`config.mk`:
```
export PLATFORM = asap7
export DESIGN_NAME = shiftreg_arbiter
export DESIGN_NICKNAME = d
export VERILOG_FILES = /design/src/rtl/shiftreg_arbiter.sv
export SDC_FILE = /design/constraint.sdc
export NUM_CORES = 1
export LEC_CHECK = 0
export BUFFER_PORTS_ARGS = -buffer_cell BUFx2_ASAP7_75t_R
export CORE_MARGIN = 1.5
export CORE_UTILIZATION = 51
export CORNER = WC
export CTS_BUF_LIST = BUFx2_ASAP7_75t_R BUFx4_ASAP7_75t_R BUFx8_ASAP7_75t_R
export DETAILED_ROUTE_END_ITERATION = 16
export GPL_ROUTABILITY_DRIVEN = 0
export GPL_TIMING_DRIVEN = 1
export PLACE_DENSITY = 0.83
export SLEW_MARGIN = 20
export SYNTH_ARGS = -nofsm -noshare
export SYNTH_HDL_FRONTEND = slang
export SYNTH_SLANG_ARGS = --single-unit
```
`constraint.sdc`:
```
# times in ps, capacitances in fF
create_clock -name i_clk -period 450 [get_ports i_clk]
set_input_delay 67.5 -clock i_clk [delete_from_list [all_inputs] [get_ports i_clk]]
set_output_delay 67.5 -clock i_clk [all_outputs]
set_load 2 [all_outputs]
```
`src/rtl/shiftreg_arbiter.sv`:
```
// Round-robin arbiter sharing one 74hc595 shift-register driver between N byte producers.
// Optional handshake timeout enabled by defining ARB_TIMEOUT_EN.
module shiftreg_arbiter #(
    parameter int N       = 4,
    parameter int TIMEOUT = 1024,
    parameter int IW      = $clog2(N)
) (
    input  logic           i_clk,
    input  logic           i_rst,
    input  logic [N-1:0]   i_req,
    input  logic [8*N-1:0] i_data,
    output logic [N-1:0]   o_ack,
    output logic [N-1:0]   o_grant,
    output logic [7:0]     o_Data,
    output logic           o_Enable,
    input  logic           i_Ready,
    output logic           o_busy,
    output logic           o_err
);

    typedef enum logic [2:0] {
        IDLE      = 3'd0,
        ISSUE     = 3'd1,
        WAIT_BUSY = 3'd2,
        WAIT_DONE = 3'd3,
        ACK       = 3'd4
    } state_t;

    state_t        r_state;
    state_t        w_next;
    logic [IW-1:0] r_last;
    logic [IW-1:0] r_gidx;
    logic [N-1:0]  r_grant;
    logic [7:0]    r_data;

    logic [IW-1:0] w_win;
    logic [IW-1:0] w_cand;
    logic          w_found;
    logic          w_go;
    logic          w_abort;
    logic          w_expired;
    int unsigned   w_idx;

    // Search starts one past the last served requester; wrap is modulo N so non-power-of-2 N works.
    always_comb begin
        w_found = 1'b0;
        w_win   = '0;
        w_cand  = '0;
        w_idx   = 0;
        for (int unsigned k = 0; k < N; k++) begin
            w_idx  = (32'(r_last) + 32'd1 + k) % 32'(N);
            w_cand = IW'(w_idx);
            if (!w_found && i_req[w_cand]) begin
                w_found = 1'b1;
                w_win   = w_cand;
            end
        end
    end

    assign w_go = (r_state == IDLE) && i_Ready && w_found;

    always_comb begin
        w_next  = r_state;
        w_abort = 1'b0;
        case (r_state)
            IDLE: begin
                if (i_Ready && w_found)
                    w_next = ISSUE;
            end
            ISSUE: w_next = WAIT_BUSY;
            WAIT_BUSY: begin
                if (w_expired)
                    w_abort = 1'b1;
                else if (!i_Ready)
                    w_next = WAIT_DONE;
            end
            WAIT_DONE: begin
                if (i_Ready)
                    w_next = ACK;
                else if (w_expired)
                    w_abort = 1'b1;
            end
            ACK:     w_next = IDLE;
            default: w_next = IDLE;
        endcase
        if (w_abort)
            w_next = IDLE;
    end

    always_ff @(posedge i_clk or posedge i_rst) begin
        if (i_rst) begin
            r_state <= IDLE;
            r_last  <= IW'(N - 1);
            r_gidx  <= '0;
            r_grant <= '0;
            r_data  <= '0;
        end else begin
            r_state <= w_next;
            if (w_go) begin
                r_grant <= N'(1) << w_win;
                r_data  <= i_data[8*w_win +: 8];
                r_gidx  <= w_win;
            end else if ((r_state == ACK) || w_abort) begin
                // An aborted requester also moves to the back of the queue.
                r_last  <= r_gidx;
                r_grant <= '0;
            end
        end
    end

`ifdef ARB_TIMEOUT_EN
    localparam int CW = $clog2(TIMEOUT + 1);

    logic [CW-1:0] r_cnt;
    logic          r_err;

    assign w_expired = (r_cnt == CW'(TIMEOUT - 1));

    always_ff @(posedge i_clk or posedge i_rst) begin
        if (i_rst) begin
            r_cnt <= '0;
            r_err <= 1'b0;
        end else begin
            if (r_state == ISSUE)
                r_cnt <= '0;
            else if ((r_state == WAIT_BUSY) || (r_state == WAIT_DONE))
                r_cnt <= r_cnt + 1'b1;
            if (w_abort)
                r_err <= 1'b1;
        end
    end

    assign o_err = r_err;
`else
    assign w_expired = 1'b0;
    assign o_err     = 1'b0;
`endif

    assign o_grant  = r_grant;
    assign o_Data   = r_data;
    assign o_Enable = (r_state == ISSUE);
    assign o_busy   = (r_state != IDLE);
    assign o_ack    = (r_state == ACK) ? r_grant : '0;

endmodule
```
---- After elaboration in Yosys (flattened, before gate mapping) ----
Index checks and enable logic that the tools add are counted.
Widths: inputs -> output; s select.
word-level totals
  register bits ........................... 19
  input port bits ......................... 39
  output and inout bits ................... 19
  word-level logic and storage cells ...... 60
operators by class
  $add $sub $neg .......................... 4
  order comparisons ....................... 4
  equal/unequal tests ..................... 7
  shift-type cells ........................ 2
  multiplexer cells ....................... 23
  bitwise operators ....................... 1
  reduce and logical (&&, ||, !) cells .... 14
operator list
  operator             count
  $shiftx 32x6->8      1
  $lt 2x3->1 const B   4
  $mux 4               3
  $pmux 3 s4           1
  $mux 3               3
  $bmux 1 s2           4
  $mux 1               8
  $mux 2               4
  $eq 3x2->1 const B   2
  $logic_and 1x1->1    6
  $add 2x1->2 const B  2
  $add 2x2->2 const B  2
  $ne 2x2->1 const B   2
  $shl 1x2->4 const A  1
  $eq 3x1->1 const B   1
  $eq 3x3->1 const B   1
  $logic_not 1->1      3
  $logic_not 3->1      1
  $reduce_and 3->1     1
  $reduce_bool 3->1    1
  $ne 2x1->1 const B   1
  $reduce_and 2->1     1
  $reduce_bool 2->1    1
  $not 1->1            1

---- Longest topological paths before layout ----
Gate-level depths: netlist (run 1).
  word-level depth ........................ 16
  depth in mapped cells ................... 8

---- Least setup slack after synthesis (run 1) ----
Ideal clock, no wire load.
  kind .................................... register to register
  start ................................... register r_last[1]
  end ..................................... register r_data[1], in the netlist o_Data[1]
  arrival time ............................ 364.7 ps
  data required time ...................... 414.3 ps
  slack ................................... 49.5 ps
  cell stages (with the launch flop) ...... 9
  buffers on the path ..................... 2
  period minus slack after synthesis ...... 400.5 ps
  cells stage by stage .................... DFFASRHQNx1 > BUFx6f > NAND2x2 > OA21x2 > OA21x2 > BUFx3 > AND3x1 > AO21x1 > AO221x1
on the way
  cells in the longest elaborated chain, start to end .. 14
  elaborated cells between the ends (all ways) .. 28
  classes of those cells .................. add/sub (4); shift (1); mux (16); reduce/logical (7)
ends and longest elaborated chain
  element                                                               RTL line  text
  start, declared                                                       31        logic [IW-1:0] r_last;
  start signal, assigned                                                93        r_last <= IW'(N - 1);
  start signal, assigned                                                105       r_last <= r_gidx;
  $add 2x1->2 *                                                         51        w_idx = (32'(r_last) + 32'd1 + k) % 32'(N);
  parallel branches: the longest is 13 deep, another holds $add 2x1->2  -
  end signal, assigned                                                  101       r_data <= i_data[8*w_win +: 8];
  end, declared                                                         34        logic [7:0] r_data;
Mark *: on every way between the ends. The select of a mux whose other input is x is not followed.
A chain may end at the register's enable or synchronous reset.

---- Final worst setup path (run 1) ----
  start ................................... register r_last[1]
  end ..................................... register r_data[7], in the netlist o_Data[7]
Same word-level chain as after synthesis.

==> flow_summary.json, run 1 <==
{
  "fin_setup_tns_ps": 0,
  "portBuffers": 56,
  "synth_top_cell_by_area": "DFFASRHQNx1",
  "p_leak_nw": 236,
  "ys_types": 25,
  "final_area_sq_um": 24.8,
  "synthArstFlopShare_pct": 100,
  "min_path_type": "input port to asynchronous set/reset pin",
  "cp_slowest_stage_delay_ps": 142,
  "path_clk_slew_ps": 50,
  "io-pin-count": 58,
  "cp_max_fo": 16,
  "outcome": "finished, final reports clean",
  "vias": 1669,
  "min_period_over_period_pct": 97.4,
  "synth_ff_type": "DFFASRHQNx1",
  "yosysWarnings": 1,
  "grt_pass1_wl_um": 706,
  "synth.avg_cell_area_sq_um": 0.125,
  "fmax_mhz": 2280,
  "synth_top_area_share_pct": 38.5,
  "required_ps": 492,
  "syn_area_sq_um": 18.7,
  "grt_pass1_vias": 1586,
  "die_w_um": 9.06,
  "switching_share_pct": 39.1,
  "ys_seq_elements": 19,
  "core_area_sq_um": 34.0,
  "cts_root_buffer": "BUFx2",
  "overflow": 0,
  "h-tree-depth": 1,
  "max_cap_viol_count": 0,
  "synth-seq-area-share_pct": 38.5,
  "place_inst": 260,
  "die_y_um": 9.06,
  "rsz0062_at_grt": "false",
  "clock_power_share_pct": 8.6,
  "vias_per_cell": 6.30,
  "grt_max_degree": 17,
  "wirelength_um": 443,
  "seq_power_share_pct": 33.0,
  "startpoint_type": "register",
  "synth_most_common_cell": "INVx1",
  "cts_buffer_depth": 2,
  "critPathArrivalTime_ps": 480,
  "area_growth_pct": 32.3,
  "rr_startpoint": "r_last[1]",
  "place_area_sq_um": 24.3,
  "slew_headroom_pct": 65.4,
  "finalCriticalPeriod_ps": 438,
  "ant_nets": 0,
  "start_util_pct": 55.1,
  "track_usage_pct": 6.79,
  "pwr-share-comb_pct": 58.4,
  "cp_slowest_cell": "DFFASRHQNx1",
  "stdcell_count": 265,
  "dr.pass1.iters": 4,
  "crit_chain": "NAND2x2 > OA21x2 > OA21x2 > BUFx4f > AND3x1 > AO21x1 > AO221x1",
  "cts_inserted_buffers": 3,
  "final_hold_viol_count": 0,
  "setup_viol": 0,
  "die_area_sq_um": 82.0,
  "drc": 0,
  "internal_power_mw": 0.134,
  "path_class": "register to register",
  "clk_latency_ps": 67,
  "diodes": 0,
  "finalClockSkew_ps": 5.19,
  "drive_gt1_share_pct": 41.7,
  "dr.first_iter.drc_count": 28,
  "synthTopCellsByCount": "INVx1, DFFASRHQNx1, AND3x1",
  "fp-row-count": 21,
  "netlist_top_cells_area": "DFFASRHQNx1, AND3x1, AO21x1",
  "wl_per_cell_um": 1.67,
  "ir_drop_mv": 2.77,
  "critPathLaunch": "r_last[1]",
  "crit_top_cell": "OA21x2",
  "hpwl_um": 378,
  "slew_violations": 0,
  "critPathCaptureType": "register",
  "worst_pin_slew_ps": 111,
  "cts_sinks": 19,
  "powerDensity_mw_per_mm2": 8900,
  "nets": 263,
  "p_switching_mw": 0.0862,
  "cts_tree": "built",
  "syn_inst": 150,
  "holdBufCountCts": 0
}
==> area by class of cell <==
cell class | count | area, sq um
Inverter | 24 | 1.06
Timing Repair Buffer | 64 | 4.78
Fill cell | 202 | 9.21
Tap cell | 42 | 1.22
Sequential cell | 19 | 7.20
Clock buffer | 4 | 0.292
Tie cell | 20 | 0.875
Multi-Input combinational cell | 92 | 9.33
==> routing by layer <==
metal	share of wire, %	global-route usage [%]	up-vias	wire (um)
M2	33	13.2	882	144
M7	0	0	-	0
M6	0	0	0	0
M4	11	2.72	34	50
M3	49	13.8	115	216
M5	7.2	3.67	0	32
M1	-	-	638	-
==> critical path, delay by kind of cell, from the launching register on <==
kind,cells,cell delay [ps]
compound gates,4,146
buf+inv,1,43
simple gates,2,78
flops,1,142
==> sequential cells by signal, indices dropped and copies added, names as in the netlist <==
register	flops
r_state	3
r_last	2
o_grant	4
o_Data	8
r_gidx	2
==> cell families (layout without fill, tap and decap cells) <==
group | count (synthesis) | count (layout) | share of synthesized area, %
AO/OA/AOI/OAI | 45 | 45 | 26.2
buffers and inverters | 37 | 92 | 11.7
flip-flops | 19 | 19 | 38.5
other | 2 | 20 | 0.467
AND/OR/NAND/NOR | 47 | 47 | 23.2
==> repair_timing <==
action / in CTS / in global routing
setup endpoints to repair: 0 / 11
resized for setup: 0 / 3
setup buffers: 0 / 1
==> stage by stage <==
stage / utilization, % / setup slack (ps) / power [mW] / hold slack (ps)
floorplan: - / 49.5 / 0.179 / 71.2
global placement: 70.8 / 23.6 / 0.197 / 104
detailed placement: 71.4 / 9.80 / 0.200 / 97.2
CTS: 72.3 / 5.53 / 0.218 / 12.5
global route: 72.9 / 4.23 / 0.229 / 10.3
finish: 72.9 / 11.6 / 0.220 / 10.6
==> cells in the final DEF, fill, tap and decap left out, types with 5 or more instances in the layout <==
cell | netlist | routed
TIEHIx1 | 1 | 19
AND2x2 | 6 | 6
DFFASRHQNx1 | 19 | 19
AO21x1 | 15 | 15
AND3x1 | 18 | 18
AO221x1 | 7 | 7
INVx1 | 23 | 23
NAND2x1 | 6 | 6
BUFx2 | 9 | 64
AO32x1 | 5 | 5
NOR2x1 | 6 | 6
OA21x2 | 12 | 12
==> worst paths after layout <==
| check | endpoint | slack (ps) | cells after the start |
|---|---|---|---|
| hold / removal | r_state[0] | 11 | 2 |
| max in group asynchronous | o_Data[6] | 347 | 3 |
| min in group i_clk | r_state[2] | 29 | 2 |
| setup / recovery | o_Data[7] | 12 | 7 |
| hold reg to reg | r_gidx[1] | 106 | 2 |
| setup reg to reg | o_Data[7] | 12 | 7 |
==> power by group through the flow <==
stage / Combinational, mW / Sequential, mW / Clock [mW]
after floorplan: 0.107 / 0.0717 / 0
after global placement: 0.124 / 0.0734 / 0
after detailed placement: 0.126 / 0.0739 / 0
after CTS: 0.127 / 0.0728 / 0.0185
after global routing: 0.135 / 0.0737 / 0.0202
final: 0.129 / 0.0728 / 0.0189
Power figures use the tool's default switching activity.
==> run 2: changes to the inputs <==
--- a/config.mk
+++ b/config.mk
@@ -14,6 +14,7 @@
 export GPL_ROUTABILITY_DRIVEN = 0
 export GPL_TIMING_DRIVEN = 1
 export PLACE_DENSITY = 0.83
+export REMOVE_ABC_BUFFERS = 1
 export SLEW_MARGIN = 20
 export SYNTH_ARGS = -nofsm -noshare
 export SYNTH_HDL_FRONTEND = slang
==> run 2 against run 1 <==
Against the previous run:
- core utilization rose by 0.30 points
- worst hold slack got worse by 4.3 ps
- count of clock-buffer cells in the layout fell by 1
- clock skew rose by 0.23 ps
- non-clock buffer count did not move
- final area rose by 0.41%
- final cell count did not move
- largest cell class unchanged
- largest power group unchanged
==> flow_summary.json, run 2 (synthesized netlist as in run 1, its figures left out) <==
{
  "final_common_cell": "BUFx2",
  "rr_startpoint": "r_last[1]",
  "critPathCaptureType": "register",
  "hpwl_um": 364,
  "path_clk_slew_ps": 53,
  "ant_nets": 0,
  "core_area_sq_um": 34.0,
  "grt_pass1_wl_um": 693,
  "critPathArrivalTime_ps": 474,
  "p_leak_nw": 239,
  "h-tree-depth": 1,
  "place_inst": 261,
  "grt_max_degree": 17,
  "worst_hold_slack_ps": 6.34,
  "largest_reg_flops": 8,
  "required_ps": 493,
  "vias": 1631,
  "rr_endpoint": "o_Data[1]",
  "worst_slack_ps": 19.4,
  "outcome": "finished, final reports clean",
  "cts_root_buffer": "BUFx2",
  "finalClockSkew_ps": 5.42,
  "r2r_cells": 8,
  "final_area_sq_um": 24.9,
  "drc": 0,
  "fp-row-count": 21,
  "fmax_mhz": 2320,
  "postCtsSetupRepairBufs": 0,
  "die_y_um": 9.06,
  "io-pin-count": 58,
  "overflow": 0,
  "die_area_sq_um": 82.0,
  "worst_pin_slew_ps": 112,
  "place_area_sq_um": 24.5,
  "path_class": "register to register",
  "wirelength_um": 433,
  "portBuffers": 56,
  "grt_pass1_vias": 1584,
  "slew_violations": 0,
  "min_path_type": "input port to asynchronous set/reset pin",
  "nets": 263,
  "diodes": 0,
  "area_growth_pct": 32.9,
  "rsz0062_at_grt": "false",
  "finalCriticalPeriod_ps": 431,
  "final_hold_viol_count": 0,
  "cts_tree": "built",
  "postCtsResizedCells": 0,
  "clk_latency_ps": 68,
  "startpoint_type": "register",
  "dr.first_iter.drc_count": 32,
  "layout_common_cells": "BUFx2, INVx1, DFFASRHQNx1, TIEHIx1, AND3x1",
  "wl_per_cell_um": 1.63,
  "cts_sinks": 19,
  "fin_setup_tns_ps": 0,
  "holdBufCountCts": 0,
  "cts_inserted_buffers": 3,
  "dr.pass1.iters": 4,
  "max_cap_viol_count": 0,
  "post-place-ws_ps": 26.6,
  "ir_drop_mv": 2.66,
  "start_util_pct": 55.1,
  "drive_gt1_share_pct": 41.7,
  "powerDensity_mw_per_mm2": 8810,
  "cp_max_fo": 10,
  "setup_viol": 0,
  "slew_headroom_pct": 64.9,
  "stdcell_count": 265,
  "ff2ff_setup_slack_ps": 19,
  "min_period_over_period_pct": 95.7,
  "die_w_um": 9.06,
  "track_usage_pct": 6.67,
  "vias_per_cell": 6.15,
  "cts_buffer_depth": 2
}
[run 2: changes by cell type in the layout (fill, tap and decap cells not counted)]
cell,change
BUFx2,-1
BUFx4f,-2
BUFx6f,+3
BUFx3,-1
INVx2,+1
[run 2: layout make-up]
type	count	area, sq um
multi-input combinational	92	9.33
sequential	19	7.20
tap	42	1.22
fill	205	9.11
timing repair buffer	64	4.90
inverter	24	1.06
clock inverter	1	0.0583
clock buffer	3	0.219
tie	20	0.875
[run 2: metrics by stage]
stage          power (mW)  utilization (%)
2_1_floorplan       0.165                -
4_1_cts             0.219             72.9
3_5_place_dp        0.201             72.1
3_3_place_gp        0.198             71.3
5_1_grt             0.228             73.2
6_report            0.219             73.2
[run 2: worst max path at each step]
| stage | cells after the start | start | slack, ps | end |
|---|---|---|---|---|
| after floorplan | 5 | r_last[1] | 8 | o_Data[0] |
| after global placement | 8 | r_last[1] | 36 | o_Data[3] |
| after detailed placement | 8 | r_last[1] | 27 | o_Data[1] |
| after CTS | 5 | r_state[1] | 5 | o_ack[1] |
| after global routing | 8 | r_last[1] | 7 | o_Data[4] |
| final | 8 | r_last[1] | 19 | o_Data[1] |
[run 2: critical path, cell delays in order, from the launching register on]
cell and delay (ps):
DFFASRHQNx1 95, BUFx3 47, NAND2x2 22, OA21x2 36, OA21x2 59, BUFx6f 43, AND3x1 37, AO21x1 24
AO221x1 41
[run 2: power breakdown]
| part | leakage [nW] | total [mW] | switching (mW) | internal (mW) |
|---|---|---|---|---|
| Combinational | 193 | 0.130 | 0.0640 | 0.0663 |
| Clock | 3.54 | 0.0185 | 0.0126 | 0.00586 |
| Sequential | 42.9 | 0.0702 | 0.00905 | 0.0611 |
[run 2: routing by layer]
metal	global-route usage [%]	vias to the layer above	wire length, um	share of wire (%)
M1	-	638	-	-
M2	13.6	838	141	33
M3	13.3	119	211	49
M4	1.75	36	46	11
M5	4.10	0	32	7.4
M6	0	0	0	0
M7	0	-	0	0
